--- config.mk ---
export PLATFORM = ihp-sg13g2
export DESIGN_NAME = rom_port_arbiter
export DESIGN_NICKNAME = d
export VERILOG_FILES = /design/src/rtl/rom_port_arbiter.sv
export SDC_FILE = /design/constraint.sdc
export NUM_CORES = 1
export LEC_CHECK = 0
export CORE_ASPECT_RATIO = 0.75
export CORE_MARGIN = 20
export CORE_UTILIZATION = 40
export DETAILED_ROUTE_END_ITERATION = 6
export DONT_BUFFER_PORTS = 1
export PLACE_DENSITY = 0.62
export SYNTH_ARGS = -nofsm -noshare
export SYNTH_HDL_FRONTEND = slang
export SYNTH_SLANG_ARGS = --single-unit
export TNS_END_PERCENT = 20
--- constraint.sdc ---
create_clock -name clk -period 2.7 [get_ports clk]
set_clock_uncertainty 0.1 [all_clocks]
set_input_delay 0.54 -clock clk [delete_from_list [all_inputs] [get_ports clk]]
set_output_delay 0.54 -clock clk [all_outputs]
set_load 0.01 [all_outputs]
--- src/rtl/rom_port_arbiter.sv ---
// rom_port_arbiter
//   Shares the single combinational ROM read port between instruction fetch
//   and the load unit. At most one grant per cycle: load wins unless it has
//   already taken MAX_LD_STREAK consecutive grants while fetch was waiting.
//   Each granted access gets a registered response one cycle later, flagged
//   with rerr for misaligned or out-of-range addresses.
//
// Ports
//   clk, reset            : clock, synchronous active-high reset
//   if_req/if_addr        : fetch request and byte address (held until granted)
//   if_ready              : fetch granted this cycle (combinational)
//   if_rvalid/rdata/rerr  : registered fetch response
//   ld_*                  : same roles for the load side
//   rom_address           : address to ROM (0 when idle)
//   rom_data              : ROM read data, combinational from rom_address

// Per-requester response register. Side index 0 = fetch, 1 = load.
module rom_port_arbiter_resp (
  input  logic        clk,
  input  logic        reset,
  input  logic        i_gnt,
  input  logic        i_err,
  input  logic [31:0] i_rdata,
  output logic        o_rvalid,
  output logic [31:0] o_rdata,
  output logic        o_rerr
);
  always_ff @(posedge clk) begin
    if (reset) begin
      o_rvalid <= 1'b0;
      o_rdata  <= '0;
      o_rerr   <= 1'b0;
    end else begin
      o_rvalid <= i_gnt;
      // data/err hold while no response is issued
      if (i_gnt) begin
        o_rdata <= i_err ? '0 : i_rdata;
        o_rerr  <= i_err;
      end
    end
  end
endmodule

module rom_port_arbiter #(
  parameter int ROM_BYTES     = 4096,
  parameter int MAX_LD_STREAK = 4
) (
  input  logic        clk,
  input  logic        reset,
  input  logic        if_req,
  input  logic [31:0] if_addr,
  output logic        if_ready,
  output logic        if_rvalid,
  output logic [31:0] if_rdata,
  output logic        if_rerr,
  input  logic        ld_req,
  input  logic [31:0] ld_addr,
  output logic        ld_ready,
  output logic        ld_rvalid,
  output logic [31:0] ld_rdata,
  output logic        ld_rerr,
  output logic [31:0] rom_address,
  input  logic [31:0] rom_data
);
  localparam int          NUM_SIDES    = 2;
  localparam logic [3:0]  LP_MAX       = 4'(MAX_LD_STREAK);
  localparam logic [31:0] LP_ROM_BYTES = 32'(ROM_BYTES);

  logic [3:0]                  r_streak;
  logic                        w_if_gnt;
  logic                        w_ld_gnt;
  logic [31:0]                 w_addr;
  logic                        w_err;
  logic [NUM_SIDES-1:0]        w_gnt;
  logic [NUM_SIDES-1:0]        w_rvalid;
  logic [NUM_SIDES-1:0]        w_rerr;
  logic [NUM_SIDES-1:0][31:0]  w_rdata;

  // Load has priority until it has taken LP_MAX grants in a row against a
  // waiting fetch; the threshold uses the pre-edge streak value.
  always_comb begin
    w_ld_gnt = !reset && ld_req && (!if_req || (r_streak < LP_MAX));
    w_if_gnt = !reset && if_req && !w_ld_gnt;
  end

  always_comb begin
    w_addr = '0;
    if (w_ld_gnt)      w_addr = ld_addr;
    else if (w_if_gnt) w_addr = if_addr;
  end

  // One check on the muxed address serves both sides: only one is granted.
  assign w_err       = (w_addr[1:0] != 2'b00) || (w_addr >= LP_ROM_BYTES);
  assign rom_address = w_addr;
  assign if_ready    = w_if_gnt;
  assign ld_ready    = w_ld_gnt;
  assign w_gnt       = {w_ld_gnt, w_if_gnt};

  // Streak counts load wins only while fetch is actually waiting.
  always_ff @(posedge clk) begin
    if (reset)
      r_streak <= '0;
    else if (!if_req || w_if_gnt)
      r_streak <= '0;
    else if (w_ld_gnt && (r_streak < LP_MAX))
      r_streak <= r_streak + 4'd1;
  end

  for (genvar g = 0; g < NUM_SIDES; g++) begin : g_resp
    rom_port_arbiter_resp u_resp (
      .clk      (clk),
      .reset    (reset),
      .i_gnt    (w_gnt[g]),
      .i_err    (w_err),
      .i_rdata  (rom_data),
      .o_rvalid (w_rvalid[g]),
      .o_rdata  (w_rdata[g]),
      .o_rerr   (w_rerr[g])
    );
  end

  assign if_rvalid = w_rvalid[0];
  assign if_rdata  = w_rdata[0];
  assign if_rerr   = w_rerr[0];
  assign ld_rvalid = w_rvalid[1];
  assign ld_rdata  = w_rdata[1];
  assign ld_rerr   = w_rerr[1];
endmodule

--- ihp-sg13g2_excerpts/config.mk ---
# Some lines of ihp-sg13g2/config.mk
# The design's config.mk overrides what is set with ?=.
export DONT_USE_CELLS += \
sg13g2_lgcp_1 \
sg13g2_sighold \
sg13g2_slgcp_1 \
sg13g2_dfrbp_2
export MIN_ROUTING_LAYER    ?= Metal2
export MAX_ROUTING_LAYER    ?= Metal5
--- ihp-sg13g2_excerpts/tech.lef ---
# Some lines of ihp-sg13g2/lef/sg13g2_tech.lef
LAYER Metal2
  TYPE ROUTING ;
  DIRECTION VERTICAL ;
  PITCH 0.48 ;
  WIDTH 0.20 ;
END Metal2
LAYER Metal3
  TYPE ROUTING ;
  DIRECTION HORIZONTAL ;
  PITCH 0.42 ;
  WIDTH 0.20 ;
END Metal3
LAYER Metal4
  TYPE ROUTING ;
  DIRECTION VERTICAL ;
  PITCH 0.48 ;
  WIDTH 0.20 ;
END Metal4
LAYER Metal5
  TYPE ROUTING ;
  DIRECTION HORIZONTAL ;
  PITCH 0.42 ;
  WIDTH 0.20 ;
END Metal5
# Some lines of ihp-sg13g2/lef/sg13g2_stdcell.lef
SITE CoreSite
  CLASS CORE ;
  SIZE 0.48 BY 3.78 ;
END CoreSite
--- ihp-sg13g2_excerpts/setRC.tcl ---
# Some lines of ihp-sg13g2/setRC.tcl
# Resistance in kohm and capacitance in pF, per um of wire. Final timing uses extracted values instead.
set_layer_rc -layer Metal2 -resistance 2.53519E-03 -capacitance 1.69121E-04
set_layer_rc -layer Metal3 -resistance 1.54329E-03 -capacitance 1.82832E-04
set_layer_rc -layer Metal4 -resistance 6.31424E-04 -capacitance 1.66454E-04
set_layer_rc -layer Metal5 -resistance 6.84051E-04 -capacitance 8.57431E-05
set_wire_rc -signal -resistance 2.07259E-03 -capacitance 1.73072E-04
set_wire_rc -clock -resistance 2.48603E-03 -capacitance 1.44812E-04
--- ihp-sg13g2_excerpts/cells.lib ---
/* An excerpt, not the whole library; the values are those that the flow read. It holds, for a
   selection of cell families, the type with the most instances after synthesis of run 1. It also
   covers part of the worst setup path after synthesis of run 1. Delay tables are given for some
   arcs of that path, cut to the rows and columns near its slews and loads. Of an arc's conditions,
   only those that set its delay on the path are kept. Other cells, attributes and tables are
   omitted. */
/* ihp-sg13g2/lib/sg13g2_stdcell_typ_1p20V_25C.lib */
library (sg13g2_stdcell_typ_1p20V_25C) {
  delay_model : table_lookup;
  capacitive_load_unit (1,pf);
  leakage_power_unit : "1pW";
  time_unit : "1ns";
  voltage_unit : "1V";
  nom_temperature : 25;
  nom_voltage : 1.2;
  operating_conditions (sg13g2_stdcell_typ_1p20V_25C) {
    process : 1;
    temperature : 25;
    voltage : 1.2;
  }
  lu_table_template (TIMING_DELAY_7x7ds1) {
    variable_1 : input_net_transition;
    variable_2 : total_output_net_capacitance;
  }
  cell (sg13g2_a21o_1) {
    area : 12.7008;
    pin (X) {
      direction : "output";
      function : "((A1*A2)+B1)";
      timing () {
        related_pin : "B1";
        timing_sense : positive_unate;
        timing_type : combinational;
        when : "(A1 * !A2)";
        cell_fall (TIMING_DELAY_7x7ds1) {
          index_1 ("0.0186, 0.0966");
          index_2 ("0.001, 0.0234");
          values ( \
            "0.0901402, 0.154753", \
            "0.12255, 0.187535" \
          );
        }
      }
    }
    pin (A1) {
      direction : "input";
      capacitance : 0.00271758;
    }
    pin (A2) {
      direction : "input";
      capacitance : 0.00280734;
    }
    pin (B1) {
      direction : "input";
      capacitance : 0.00263163;
    }
  }
  cell (sg13g2_a22oi_1) {
    area : 10.8486;
    pin (Y) {
      direction : "output";
      function : "!((A1*A2)+(B1*B2))";
      timing () {
        related_pin : "B1";
        timing_sense : negative_unate;
        timing_type : combinational;
        when : "(A1 * !A2)";
        cell_fall (TIMING_DELAY_7x7ds1) {
          index_1 ("0.0186, 0.0966");
          index_2 ("0.001, 0.0234, 0.039");
          values ( \
            "0.0392895, 0.132523, 0.196442", \
            "0.0650739, 0.169775, 0.234439" \
          );
        }
      }
    }
    pin (A1) {
      direction : "input";
      capacitance : 0.00310361;
    }
    pin (A2) {
      direction : "input";
      capacitance : 0.00309569;
    }
    pin (B1) {
      direction : "input";
      capacitance : 0.00303787;
    }
    pin (B2) {
      direction : "input";
      capacitance : 0.00301539;
    }
  }
  cell (sg13g2_buf_2) {
    area : 9.072;
    pin (X) {
      direction : "output";
      function : "A";
      timing () {
        related_pin : "A";
        timing_sense : positive_unate;
        timing_type : combinational;
        cell_rise (TIMING_DELAY_7x7ds1) {
          index_1 ("0.0966, 0.174, 0.3294");
          index_2 ("0.001, 0.0468, 0.078");
          values ( \
            "0.0935084, 0.164723, 0.20844", \
            "0.117733, 0.190429, 0.234213", \
            "0.152792, 0.229717, 0.272788" \
          );
        }
      }
    }
    pin (A) {
      direction : "input";
      capacitance : 0.00261926;
    }
  }
  cell (sg13g2_dfrbpq_1) {
    area : 48.9888;
    cell_leakage_power : 510.516;
    pin (Q) {
      direction : "output";
      function : "IQ";
    }
    pin (CLK) {
      direction : "input";
      capacitance : 0.00276968;
    }
    pin (D) {
      direction : "input";
      capacitance : 0.00141962;
    }
    pin (RESET_B) {
      direction : "input";
      capacitance : 0.00508666;
    }
    ff (IQ,IQN) {
      clear : "RESET_B'";
      clocked_on : "CLK";
      next_state : "D";
    }
  }
  cell (sg13g2_inv_1) {
    area : 5.4432;
    cell_leakage_power : 63.0032;
    pin (Y) {
      direction : "output";
      function : "!(A)";
      timing () {
        related_pin : "A";
        timing_sense : negative_unate;
        timing_type : combinational;
        cell_rise (TIMING_DELAY_7x7ds1) {
          index_1 ("0.0186, 0.0966");
          index_2 ("0.001, 0.0234, 0.039");
          values ( \
            "0.0205647, 0.0848969, 0.128137", \
            "0.0398334, 0.127379, 0.172342" \
          );
        }
      }
    }
    pin (A) {
      direction : "input";
      capacitance : 0.00286745;
    }
  }
  cell (sg13g2_nand2b_1) {
    area : 9.072;
    pin (Y) {
      direction : "output";
      function : "!(!A_N*B)";
      timing () {
        related_pin : "A_N";
        timing_sense : positive_unate;
        timing_type : combinational;
        cell_fall (TIMING_DELAY_7x7ds1) {
          index_1 ("0.0186, 0.0966");
          index_2 ("0.001, 0.0234");
          values ( \
            "0.0626503, 0.158686", \
            "0.0948581, 0.191487" \
          );
        }
      }
    }
    pin (A_N) {
      direction : "input";
      capacitance : 0.00224218;
    }
    pin (B) {
      direction : "input";
      capacitance : 0.00302537;
    }
  }
  cell (sg13g2_o21ai_1) {
    area : 9.072;
    cell_leakage_power : 126.64;
    pin (Y) {
      direction : "output";
      function : "!((A1+A2)*B1)";
    }
    pin (A1) {
      direction : "input";
      capacitance : 0.00337155;
    }
    pin (A2) {
      direction : "input";
      capacitance : 0.0033406;
    }
    pin (B1) {
      direction : "input";
      capacitance : 0.00320963;
    }
  }
}
=== Yosys cells after proc, flatten, opt, wreduce, memory -nomap -nowiden ===
Cells that the tools add are included.

* Bits in writable memories: 0
* Bits in registers: 72
* Bits in read-only memories: 0
* Memories: 0
* Bits in latches: 0

* Reduce and logical (&&, ||, !) cells: 13
* Add/subtract/negate cells: 1
* Bitwise operators: 0
* Multiplexer cells: 3
* $mul: 0
* Shift operators: 0
* Eq/ne operators: 0
* Div/mod/pow operators: 0
* Order comparisons: 2

{| class="wikitable"
|+ Operators by type and width
! operator !! count
|-
| $mux 32 || 3
|-
| $ge 32x13->1 const B || 1
|-
| $logic_and 1x1->1 || 5
|-
| $add 4x1->4 const B || 1
|-
| $lt 4x3->1 const B || 1
|-
| $logic_not 1->1 || 3
|-
| $logic_or 1x1->1 || 3
|-
| $reduce_bool 2->1 || 1
|-
| $reduce_or 2->1 || 1
|}

=== Longest topological paths before layout ===
Gate-level depths: netlist of run 1.

* Word-level depth: 10
* Mapped depth: 7
* Mapped depth without buffers: 5

=== Cells and area by module ===
From an unflattened synthesis of run 1, not the netlist that was laid out.

* Cell total of the unflattened synthesis: 407
* Area total of the unflattened synthesis: 7136.6 um^2

{| class="wikitable"
|+ By module, submodules not included
! module !! area an instance (um^2) !! cells each !! instances
|-
| rom_port_arbiter_resp || 2966.5 || 149 || 2
|-
| rom_port_arbiter || 1203.6 || 109 || 1
|}

=== Worst setup path after synthesis of run 1 ===
Ideal clock, no wire load.

* Path kind: input to output
* Start point: input reset
* End point: output rom_address[15]
* Slack: 0.859 ns
* Required time: 2.060 ns
* Arrival: 1.201 ns
* Cell stages on the path: 7
* Cells stage by stage: nand2b_1 a21o_1 buf_2 inv_1 buf_2 a22oi_1 inv_1

* Cells in the longest elaborated chain, start to end: 7
* Elaborated cells between the ends (all ways): 8
* Classes of those cells: 2 x mux; 6 x reduce/logical

{| class="wikitable"
|+ RTL lines
! item !! RTL line !! RTL
|-
| start, declared || 49 || <nowiki>input logic reset,</nowiki>
|-
| $logic_not 1->1 (*) || 82, 83 ||
|-
| $logic_and 1x1->1 (2 in series) || 82 || <nowiki>w_ld_gnt = !reset && ld_req && (!if_req || (r_streak < LP_MAX));</nowiki>
|-
| $logic_not 1->1 || 83 || <nowiki>w_if_gnt = !reset && if_req && !w_ld_gnt;</nowiki>
|-
| $logic_and 1x1->1 (*) || 83 ||
|-
| via if_ready || 52 || <nowiki>output logic if_ready,</nowiki>
|-
| $mux 32 (*) || 89 || <nowiki>else if (w_if_gnt) w_addr = if_addr;</nowiki>
|-
| $mux 32 (*) || 88 || <nowiki>if (w_ld_gnt) w_addr = ld_addr;</nowiki>
|-
| end, declared || 62 || <nowiki>output logic [31:0] rom_address,</nowiki>
|}

The timed path passes the listed nets; every way through them passes the cells marked *.

=== Worst setup path after layout of run 1 ===
* Start point: register r_streak[2]
* End point: output rom_address[23]

* Cells in the longest elaborated chain, start to end: 7

{| class="wikitable"
|+ RTL lines
! item !! RTL line !! RTL
|-
| start, declared || 69 || <nowiki>logic [3:0] r_streak;</nowiki>
|-
| start signal, assigned || 106 || <nowiki>r_streak <= r_streak + 4'd1;</nowiki>
|-
| $lt 4x3->1 (*) || 82 ||
|-
| $logic_or 1x1->1 (*) || 82 ||
|-
| $logic_and 1x1->1 (*) || 82 ||
|-
| via ld_ready || 58 || <nowiki>output logic ld_ready,</nowiki>
|-
| $logic_not 1->1 || 83 ||
|-
| $logic_and 1x1->1 || 83 ||
|-
| $mux 32 || 89 ||
|-
| $mux 32 (*) || 88 ||
|}

Marks and branches as above.

=== The excerpt's cells in the synthesized netlist of run 1 ===
{| class="wikitable"
|+ Instances and area
! cell type !! count !! area (um^2)
|-
| dfrbpq_1 || 72 || 3527.2
|-
| inv_1 || 70 || 381.0
|-
| o21ai_1 || 66 || 598.8
|-
| a22oi_1 || 32 || 347.2
|-
| buf_2 || 10 || 90.7
|-
| nand2b_1 || 4 || 36.3
|-
| a21o_1 || 1 || 12.7
|-
| other types (20) || 154 || 1656.5
|-
| total || 409 || 6650.4
|}

=== Slew, load and delay along the worst setup path after synthesis of run 1 ===
Ideal clock, no wire load.

* Path kind: input to output
* Input arrival: 0.5400 ns

{| class="wikitable"
|+ Arc by arc
! cell type !! pins !! edge in and out !! slew at the input (ns) !! fanout !! load (pF) !! cell delay (ns) !! output arrival (ns)
|-
| nand2b_1 || A_N->Y || fall->fall || 0.0000 || 2 || 0.0054 || 0.0736 || 0.6136
|-
| a21o_1 || B1->X || fall->fall || 0.0456 || 1 || 0.0026 || 0.1059 || 0.7195
|-
| buf_2 || A->X || fall->fall || 0.0266 || 9 || 0.0236 || 0.0952 || 0.8148
|-
| inv_1 || A->Y || fall->rise || 0.0486 || 8 || 0.0238 || 0.1023 || 0.9171
|-
| buf_2 || A->X || rise->rise || 0.1059 || 10 || 0.0384 || 0.1546 || 1.0717
|-
| a22oi_1 || B1->Y || rise->fall || 0.0888 || 1 || 0.0028 || 0.0709 || 1.1426
|-
| inv_1 || A->Y || fall->rise || 0.0503 || 1 || 0.0100 || 0.0580 || 1.2006
|}

* Arrival: 1.2006 ns
* Required time: 2.0600 ns
* Slack: 0.8594 ns

==> results.sh, run 1 <==
export IMPL_critPathMaxStageDelay_ps=210
export IMPL_fp_dieArea_um2=28700
export IMPL_p_comb_share_pct=4.4
export IMPL_crit_slowest_cell="dfrbpq_1"
export IMPL_clockBufferDepth=2
export IMPL_maxSlewHeadroom_pct=81.6
export IMPL_worstSetupPathType="reg -> out"
export IMPL_cpMostUsedCell="inv_1"
export IMPL_worstMarginPinSlew_ps=462
export IMPL_synth_area_um2=6650
export IMPL_placed_cells=489
export IMPL_cts_repair_resized=0
export IMPL_avgSynthCellArea_um2=16.3
export IMPL_grt_max_degree=17
export IMPL_fmax_mhz=459
export IMPL_vias=3106
export IMPL_hold_buffers=0
export IMPL_final_hold_viol_count=0
export IMPL_grt_pass1_vias=3337
export IMPL_seq_area_frac_synth_pct=53.0
export IMPL_clkPwrFrac_pct=44.5
export IMPL_hpwl_um=14300
export IMPL_dieHeight_um=152
export IMPL_synth_cells=409
export IMPL_power_density_nw_per_um2=361
export IMPL_switching_share_pct=16.3
export IMPL_ant_nets=0
export IMPL_syn2layout_area_growth_pct=18.5
export IMPL_root_buffer="buf_8"
export IMPL_first_iter_violations=154
export IMPL_critPathLaunchType="flip-flop"
export IMPL_setup_violations=0
export IMPL_fin_tns_setup_ps=0
export IMPL_rsz0062_at_grt="no"
export IMPL_power_switching_w=0.000464
export IMPL_hold_start="r_streak[0]$_SDFFE_PP0P_"
export IMPL_clkTransAtPathRegs_ps=30
export IMPL_portBuffers=0
export IMPL_drv_fanout=1
export IMPL_drt_wl_total_um=17300
export IMPL_wire_per_inst_um=33.6
export IMPL_die_w_um=189
export IMPL_rows=28
export IMPL_crit_fanout=8
export IMPL_cell_internal_pwr_w=0.00238
export IMPL_post_route_drc_count=0
export IMPL_grt_overflow_total=0
export IMPL_viasPerCell=6.04
export IMPL_report_final_slew_viol_count=0
export IMPL_min_delay_path_class="reg -> reg"
export IMPL_finalPower_w=0.00285
export IMPL_p_leak_nw=530
export IMPL_clk_latency_ps=280
export IMPL_cts_buffers=17
export IMPL_gp_congestion=0.702
export IMPL_grt_total_usage_pct=8.01
export IMPL_drive_gt1_share_pct=5.06
export IMPL_worstPathCellList="o21ai_1 -> nand2b_1 -> inv_1 -> buf_1 -> buf_2 -> a22oi_1 -> inv_1"
export IMPL_antennaDiodeCount=0
export IMPL_synth_seq_cells=72
export IMPL_fin_crit_sh_pct=80.6
export IMPL_ir_worst_vdd_mv=3.16
export IMPL_final_nets=608
export IMPL_start_util_pct=42.4
export IMPL_yosys_warnings=1
export IMPL_required_ps=2060
export IMPL_drv_cap=0
export IMPL_placed_area_um2=7090
export IMPL_critPathLaunch="r_streak[2]$_SDFFE_PP0P_"
export IMPL_pwr_share_seq_pct=51.1
export IMPL_reg2reg_from="r_streak[2]$_SDFFE_PP0P_"
export IMPL_fin_area_um2=7880
export IMPL_grt_first_pass_wirelength_um=25400
export IMPL_synth_cell_types=27
export IMPL_postCtsSetupBuffers=0
export IMPL_core_area_um2=15700
export IMPL_ios=202
export IMPL_violations="fanout limit"
export IMPL_nWellTaps=0
export IMPL_htree_num_levels=4
export IMPL_path_buf_inv=4
export IMPL_endpoint_kind="primary output"
export IMPL_fin_cells=514
export IMPL_antenna_found_initial=0
export IMPL_outcome="finished with violations"
export IMPL_first_pass_iters=4
export IMPL_clkSinkCount=72
export IMPL_critPathTopFamily="buffers and inverters"
export IMPL_critical_path_arrival_ps=1540
export IMPL_finalWorstPathRequiredPeriod_ps=2180
export IMPL_cts_tree="done"
[cells by family after synthesis]
| group | after synthesis | share of synthesized area [%] |
|---|---|---|
| AND/OR/NAND/NOR | 127 | 19.6 |
| AO/OA/AOI/OAI | 106 | 15.6 |
| buffers and inverters | 101 | 11.3 |
| flip-flops | 72 | 53.0 |
| other | 2 | 0.218 |
| XOR/XNOR | 1 | 0.218 |
[Yosys cell counts]
| master | instances | share of area (%) |
|---|---|---|
| nand3_1 | 32 | 4.4 |
| tiehi | 1 | 0.11 |
| nor3_1 | 1 | 0.14 |
| tielo | 1 | 0.11 |
| buf_1 | 17 | 1.9 |
| a21oi_1 | 4 | 0.55 |
| dfrbpq_1 | 72 | 53 |
| o21ai_1 | 66 | 9.0 |
| buf_16 | 3 | 2.0 |
| inv_1 | 70 | 5.7 |
| nor4_2 | 7 | 2.3 |
| or4_1 | 1 | 0.22 |
| nor2_1 | 6 | 0.65 |
| a221oi_1 | 3 | 0.65 |
| buf_2 | 10 | 1.4 |
| nor4_1 | 4 | 0.65 |
| a21o_1 | 1 | 0.19 |
| or2_1 | 2 | 0.27 |
| or3_1 | 32 | 6.1 |
| a22oi_1 | 32 | 5.2 |
| xor2_1 | 1 | 0.22 |
| and2_1 | 1 | 0.14 |
| nand2b_1 | 4 | 0.55 |
| nor2b_1 | 1 | 0.14 |
| buf_8 | 1 | 0.35 |
| nand4_1 | 2 | 0.33 |
| nand2_1 | 34 | 3.7 |
[through the flow]
stage               hold WS (ps)  utilization, %  setup WS, ps
CTS                          167            50.2           527
finish                       167            50.2           523
detailed placement           159            45.1           548
floorplan                    136               -           859
global placement             167            45.1           650
global route                 182            50.2           382
[power by group through the flow]
| stage | logic, W | clock network, W | registers (W) |
|---|---|---|---|
| 2_1_floorplan | 0.0000944 | 0 | 0.00146 |
| 3_3_place_gp | 0.000120 | 0 | 0.00147 |
| 3_5_place_dp | 0.000123 | 0 | 0.00147 |
| 4_1_cts | 0.000123 | 0.00130 | 0.00145 |
| 5_1_grt | 0.000140 | 0.00133 | 0.00145 |
| 6_report | 0.000125 | 0.00127 | 0.00145 |
[state kept, by name, indices dropped and copies added, names as in the netlist]
signal / count
g_resp.u_resp.o_rerr: 2
g_resp.u_resp.o_rvalid: 2
g_resp.u_resp.o_rdata: 64
r_streak: 4
[cell type report]
type | instances | area, um2
fillers | 901 | 7820
flip-flops and latches | 72 | 3530
multi-input cells | 234 | 2360
clock buffers | 17 | 749
tie cells | 73 | 530
inverters | 70 | 381
repair buffers | 40 | 294
clock inverters | 8 | 43.5
[layout by cell type (no fill, tap or decap), drive strengths merged]
cell	Yosys	routed
nor4	11	11
nand2	34	34
a221oi	3	3
inv	70	78
a22oi	32	32
or4	1	1
dfrbpq	72	72
tielo	1	1
nand4	2	2
and2	1	1
a21oi	4	4
o21ai	66	66
nand3	32	32
tiehi	1	72
nor3	1	1
xor2	1	1
or2	2	2
nor2	6	6
or3	32	32
nor2b	1	1
nand2b	4	4
buf	31	57
a21o	1	1
[layer usage]
layer	global-route usage (%)	part of all wire [%]	wire, um	vias up
Metal3	14.5	51	8820	93
Metal2	17.5	47	8050	1432
Metal1	-	-	-	1581
Metal4	0.308	2.4	419	0
Metal5	0	0	0	-
[worst paths after layout]
path | endpoint | slack [ps] | depth (start not counted)
worst max-delay path | rom_address[23] | 520 | 7
worst max register to register | g_resp[1].u_resp.o_rdata[8]$_SDFFE_PP0P_ | 1030 | 5
worst min register to register | r_streak[0]$_SDFFE_PP0P_ | 170 | 1
worst min-delay path | r_streak[0]$_SDFFE_PP0P_ | 170 | 1
Note: power is estimated with default switching activity, not from simulation.
==> inputs of run 2 (changes only) <==
==> constraint.sdc (replaced) <==
create_clock -name clk -period 2.3 [get_ports clk]
set_clock_uncertainty 0.1 [all_clocks]
set_input_delay 0.46 -clock clk [delete_from_list [all_inputs] [get_ports clk]]
set_output_delay 0.46 -clock clk [all_outputs]
set_load 0.01 [all_outputs]
==> run 2 against run 1 <==
  * The flow still finishes with violations (fanout limit)
  * Sequential power up 18%
  * Worst hold slack better by 3.1 ps
  * Clock-buffer cell count unchanged
  * Die area unchanged
  * Largest power group unchanged
==> results.sh, run 2 (same netlist as run 1, synthesis figures left out) <==
export IMPL_outcome="finished with violations"
export IMPL_violations="fanout limit"
export IMPL_final_nets=609
export IMPL_worstSetupPathType="reg -> out"
export IMPL_cts_buffers=17
export IMPL_grt_pass1_vias=3283
export IMPL_min_delay_path_class="reg -> reg"
export IMPL_cts_repair_resized=0
export IMPL_drv_cap=0
export IMPL_htree_num_levels=4
export IMPL_hold_depth=1
export IMPL_ios=202
export IMPL_start_util_pct=42.4
export IMPL_final_common_cell="inv_1"
export IMPL_drt_wl_total_um=17500
export IMPL_grt_metal4_usage_pct=0.169
export IMPL_clockBufferDepth=2
export IMPL_final_hold_viol_count=0
export IMPL_worstMarginPinSlew_ps=469
export IMPL_clkSinkCount=72
export IMPL_hold_start="r_streak[0]$_SDFFE_PP0P_"
export IMPL_grt_busiest_layer="Metal2"
export IMPL_largest_register="g_resp.u_resp.o_rdata"
export IMPL_hpwl_um=14600
export IMPL_ir_worst_vdd_mv=3.64
export IMPL_grt_max_degree=17
export IMPL_use_metal2_pct=18.4
export IMPL_vias=3139
export IMPL_postCtsSetupBuffers=0
export IMPL_syn2layout_area_growth_pct=18.6
export IMPL_crit_fanout=8
export IMPL_fin_tns_setup_ps=0
export IMPL_r2r_slack_ps=690
export IMPL_report_final_slew_viol_count=0
export IMPL_fin_crit_sh_pct=86.6
export IMPL_fin_area_um2=7890
export IMPL_nWellTaps=0
export IMPL_post_route_drc_count=0
export IMPL_die_w_um=189
export IMPL_setup_violations=0
export IMPL_rsz0062_at_grt="no"
export IMPL_root_buffer="buf_8"
export IMPL_dieHeight_um=152
export IMPL_endpoint_kind="primary output"
export IMPL_reg2reg_depth=5
export IMPL_hold_buffers=0
export IMPL_viasPerCell=6.10
export IMPL_drv_fanout=1
export IMPL_reg_top3="g_resp.u_resp.o_rdata (64), r_streak (4)"
export IMPL_gp_congestion=0.706
export IMPL_clkTransAtPathRegs_ps=30
export IMPL_grt_overflow_total=0
export IMPL_hold_path_end="r_streak[0]$_SDFFE_PP0P_"
export IMPL_required_ps=1740
export IMPL_ant_nets=0
export IMPL_fmax_mhz=502
export IMPL_drive_gt1_share_pct=5.24
export IMPL_grt_total_usage_pct=8.15
export IMPL_grt_util_metal3_pct=14.5
export IMPL_power_density_nw_per_um2=424
export IMPL_portBuffers=0
export IMPL_fp_dieArea_um2=28700
export IMPL_antennaDiodeCount=0
export IMPL_cts_tree="done"
export IMPL_critPathLaunchType="flip-flop"
export IMPL_maxSlewHeadroom_pct=81.3
export IMPL_first_iter_violations=200
export IMPL_layout_common_cells="78 x inv_1, 72 x dfrbpq_1, 72 x tiehi"
export IMPL_critical_path_arrival_ps=1430
export IMPL_placed_area_um2=7100
export IMPL_antenna_found_initial=0
export IMPL_clk_latency_ps=290
export IMPL_p_leak_nw=526
export IMPL_grt_first_pass_wirelength_um=25600
export IMPL_core_area_um2=15700
export IMPL_first_pass_iters=4
export IMPL_post_place_ws_ps=374
export IMPL_largest_reg_flops=64
export IMPL_setup_slack_ps=308
export IMPL_finalWorstPathRequiredPeriod_ps=1990
export IMPL_wire_per_inst_um=34.0
export IMPL_reg2reg_from="r_streak[2]$_SDFFE_PP0P_"
export IMPL_r2r_end="g_resp[1].u_resp.o_rdata[13]$_SDFFE_PP0P_"
export IMPL_rows=28
run 2: cell count changes in the layout (fill, tap and decap cells not counted):
cell / delta
buf_2: +1
run 2: worst max-delay path, stage by stage, from the launching register on:
cell and delay (ps):
dfrbpq_1 210, o21ai_1 170, nand2b_1 130, inv_1 130, buf_1 130, buf_1 170
a22oi_1 110, inv_1 80
run 2: area by class of cell:
type / instances / area (um2)
fill: 910 / 7810
sequential: 72 / 3530
multi-input combinational: 234 / 2360
clock buffer: 17 / 749
tie: 73 / 530
inverter: 70 / 381
timing repair buffer: 41 / 303
clock inverter: 8 / 43.5
run 2: report_power, final:
group | total [W] | internal, W | switching (W)
Sequential | 0.00171 | 0.00170 | 0.00000429
Combinational | 0.000149 | 0.0000448 | 0.000105
Clock | 0.00149 | 0.00105 | 0.000440
run 2: routing by layer:
layer   part of all wire (%)  up-vias  routed length (um)
Metal5                     0        -                   0
Metal4                   2.5        0                 430
Metal3                    51       88                8920
Metal2                    47     1470                8170
Metal1                     -     1581                   -
run 2: worst max path at each step:
stage / startpoint / to
CTS: r_streak[2]$_SDFFE_PP0P_ / rom_address[10]
global route: r_streak[2]$_SDFFE_PP0P_ / rom_address[9]
finish: r_streak[2]$_SDFFE_PP0P_ / rom_address[9]
global placement: reset / rom_address[8]
detailed placement: reset / rom_address[10]
floorplan: reset / rom_address[15]
run 2: stage by stage:
step	hold slack, ps	utilization, %	total power (W)	std cells
5_1_grt	165	50.3	0.00344	515
3_3_place_gp	163	45.2	0.00186	490
6_report	170	50.3	0.00335	515
2_1_floorplan	136	-	0.00183	480
3_5_place_dp	161	45.2	0.00187	490
4_1_cts	166	50.3	0.00337	515
==> inputs of run 3 (changes only) <==
--- a/config.mk
+++ b/config.mk
@@ -5,7 +5,8 @@
 export SDC_FILE = /design/constraint.sdc
 export NUM_CORES = 1
 export LEC_CHECK = 0
-export CORE_ASPECT_RATIO = 0.75
+export ABC_AREA = 1
+export CORE_ASPECT_RATIO = 1.2
 export CORE_MARGIN = 20
 export CORE_UTILIZATION = 40
 export DETAILED_ROUTE_END_ITERATION = 6
==> run 3 against run 2 <==
  * The flow still finishes with violations (fanout limit)
  * Sequential cell count did not move
  * Clock power barely moved
  * Sequential share of layout area fell by 6.0 points
  * Highest routed layer unchanged
  * Cell area rose by 16%
  * Sequential power rose by 5%
  * Combinational power rose by 87%
  * Maximum frequency fell by 4.1%
==> results.sh, run 3 <==
export IMPL_grt_total_usage_pct=8.12
export IMPL_final_common_cell="inv_1"
export IMPL_synth_cell_types=22
export IMPL_dieHeight_um=193
export IMPL_clockBufferDepth=2
export IMPL_yosys_warnings=1
export IMPL_hpwl_um=15900
export IMPL_ant_nets=0
export IMPL_grt_max_degree=35
export IMPL_nWellTaps=0
export IMPL_synth_top_area_share_pct=45.1
export IMPL_synth_common_cells="93 x nand2_1, 88 x inv_1, 72 x dfrbpq_1"
export IMPL_synth_ff_type="dfrbpq_1"
export IMPL_reg2reg_depth=16
export IMPL_hold_start="reset"
export IMPL_endpoint_kind="primary output"
export IMPL_seq_area_frac_synth_pct=45.1
export IMPL_hold_path_end="g_resp[1].u_resp.o_rdata[4]$_SDFFE_PP0P_"
export IMPL_viasPerCell=5.34
export IMPL_start_util_pct=41.7
export IMPL_fmax_mhz=481
export IMPL_htree_num_levels=4
export IMPL_ir_worst_vdd_mv=4.25
export IMPL_post_place_ws_ps=185
export IMPL_core_area_um2=18800
export IMPL_hold_depth=2
export IMPL_rsz0062_at_grt="no"
export IMPL_clkSinkCount=72
export IMPL_synth_area_um2=7810
export IMPL_wire_per_inst_um=28.9
export IMPL_grt_overflow_total=0
export IMPL_clk_latency_ps=290
export IMPL_final_nets=758
export IMPL_syn2layout_area_growth_pct=16.6
export IMPL_violations="fanout limit"
export IMPL_ios=202
export IMPL_r2r_slack_ps=400
export IMPL_power_density_nw_per_um2=389
export IMPL_synth_most_common_cell="nand2_1"
export IMPL_synth_area_top_cells="dfrbpq_1 45%, nand2_1 8.6%, nand3_1 6.7%"
export IMPL_synth_seq_cells=72
export IMPL_rows=39
export IMPL_antenna_found_initial=0
export IMPL_gp_congestion=0.658
export IMPL_p_leak_nw=646
export IMPL_synth_top_area_cell="dfrbpq_1"
export IMPL_report_final_slew_viol_count=0
export IMPL_largest_register="g_resp.u_resp.o_rdata"
export IMPL_worstMarginPinSlew_ps=290
export IMPL_drv_cap=0
export IMPL_crit_fanout=8
export IMPL_post_route_drc_count=0
export IMPL_clkTransAtPathRegs_ps=30
export IMPL_setup_slack_ps=222
export IMPL_fin_crit_sh_pct=90.3
export IMPL_avgSynthCellArea_um2=14.2
export IMPL_setup_violations=0
export IMPL_root_buffer="buf_8"
export IMPL_cts_tree="done"
export IMPL_critical_path_arrival_ps=1520
export IMPL_final_hold_viol_count=0
export IMPL_hold_buffers=0
export IMPL_grt_first_pass_wirelength_um=28200
export IMPL_fin_tns_setup_ps=0
export IMPL_reg2reg_from="r_streak[2]$_SDFFE_PP0P_"
export IMPL_min_delay_path_class="in -> reg"
export IMPL_largest_reg_flops=64
export IMPL_die_w_um=168
export IMPL_outcome="finished with violations"
export IMPL_critPathLaunchType="flip-flop"
export IMPL_finalWorstPathRequiredPeriod_ps=2080
export IMPL_layout_common_cells="96 x inv_1, 93 x nand2_1, 72 x dfrbpq_1, 72 x tiehi, 58 x nand3_1"
export IMPL_drive_gt1_share_pct=16.4
export IMPL_required_ps=1740
export IMPL_grt_pass1_vias=3768
export IMPL_reg_top3="g_resp.u_resp.o_rdata (64), r_streak (4)"
export IMPL_worstSetupPathType="reg -> out"
export IMPL_synth_cells=549
export IMPL_first_iter_violations=151
export IMPL_cts_buffers=17
export IMPL_fillers=1128
export IMPL_fp_dieArea_um2=32400
export IMPL_r2r_end="g_resp[1].u_resp.o_rdata[27]$_SDFFE_PP0P_"
export IMPL_drt_wl_total_um=19200
export IMPL_maxSlewHeadroom_pct=88.4
export IMPL_drv_fanout=1
export IMPL_portBuffers=0
export IMPL_vias=3545
export IMPL_antennaDiodeCount=0
export IMPL_first_pass_iters=4
run 3: cell types whose count changed after synthesis, sizes merged, moves of 22 or more:
cell,change
a21oi,+35
a22oi,-32
inv,+22
nand2,+73
nand3,+26
nor2b,+77
nor3,+33
o21ai,-54
or3,-32
run 3: power breakdown:
group	total (W)	switching (W)	internal (W)
sequential	0.00179	0.0000366	0.00175
combinational	0.000278	0.000178	0.0000991
clock	0.00148	0.000431	0.00105
run 3: logic make-up after synthesis:
| family | synth area share, % |
|---|---|
| buffers and inverters | 12.0 |
| AO/OA/AOI/OAI | 6.06 |
| AND/OR/NAND/NOR | 36.6 |
| other | 0.186 |
| flip-flops | 45.1 |
run 3: stage by stage:
step                      hold slack, ps  area (um2)  instances  total power [W]  utilization (%)
after floorplan                      188        8330        620          0.00203                -
after global placement               200        8320        639          0.00208             44.4
after detailed placement             210        8320        639          0.00208             44.4
after CTS                            198        9110        664          0.00358             48.6
after global routing                 193        9110        664          0.00367             48.6
final                                196        9110        664          0.00355             48.6
run 3: how the worst max path moves through the flow:
stage,startpoint,to,slack [ps]
floorplan,if_req,rom_address[10],560
CTS,r_streak[2]$_SDFFE_PP0P_,rom_address[11],150
detailed placement,reset,g_resp[1].u_resp.o_rdata[12]$_SDFFE_PP0P_,190
finish,r_streak[2]$_SDFFE_PP0P_,rom_address[11],220
global placement,reset,g_resp[0].u_resp.o_rdata[12]$_SDFFE_PP0P_,240
global route,r_streak[2]$_SDFFE_PP0P_,rom_address[11],50
run 3: worst max-delay path, stage by stage (launching register included):
cell and delay, ps:
dfrbpq_1 190, nor2_2 80, nor2_2 50, nor2b_2 160, nand2_2 170, inv_4 80
buf_1 140, buf_2 160, nand2_1 90, o21ai_1 100
run 3: metal layers:
metal / wire length (um) / vias to the layer above / global-route usage (%) / part of all wire [%]
Metal4: 347 / 0 / 0.0718 / 1.8
Metal5: 0 / - / 0 / 0
Metal1: - / 1896 / - / -
Metal3: 8630 / 62 / 13.0 / 45
Metal2: 10200 / 1587 / 20.4 / 53
run 3: final cells by class:
cell class / instances / area, um2 / share of cell area, %
multi-input combinational: 348 / 3340 / 36.6
clock inverter: 8 / 43.5 / 0.478
sequential: 72 / 3530 / 38.7
tie: 73 / 530 / 5.81
inverter: 92 / 512 / 5.61
clock buffer: 17 / 749 / 8.22
timing repair buffer: 54 / 415 / 4.56
run 3: what timing repair did:
action                                  in CTS  in global routing
resized for setup                            0                  1
endpoints found under the setup margin       0                  1
setup buffers                                0                  0
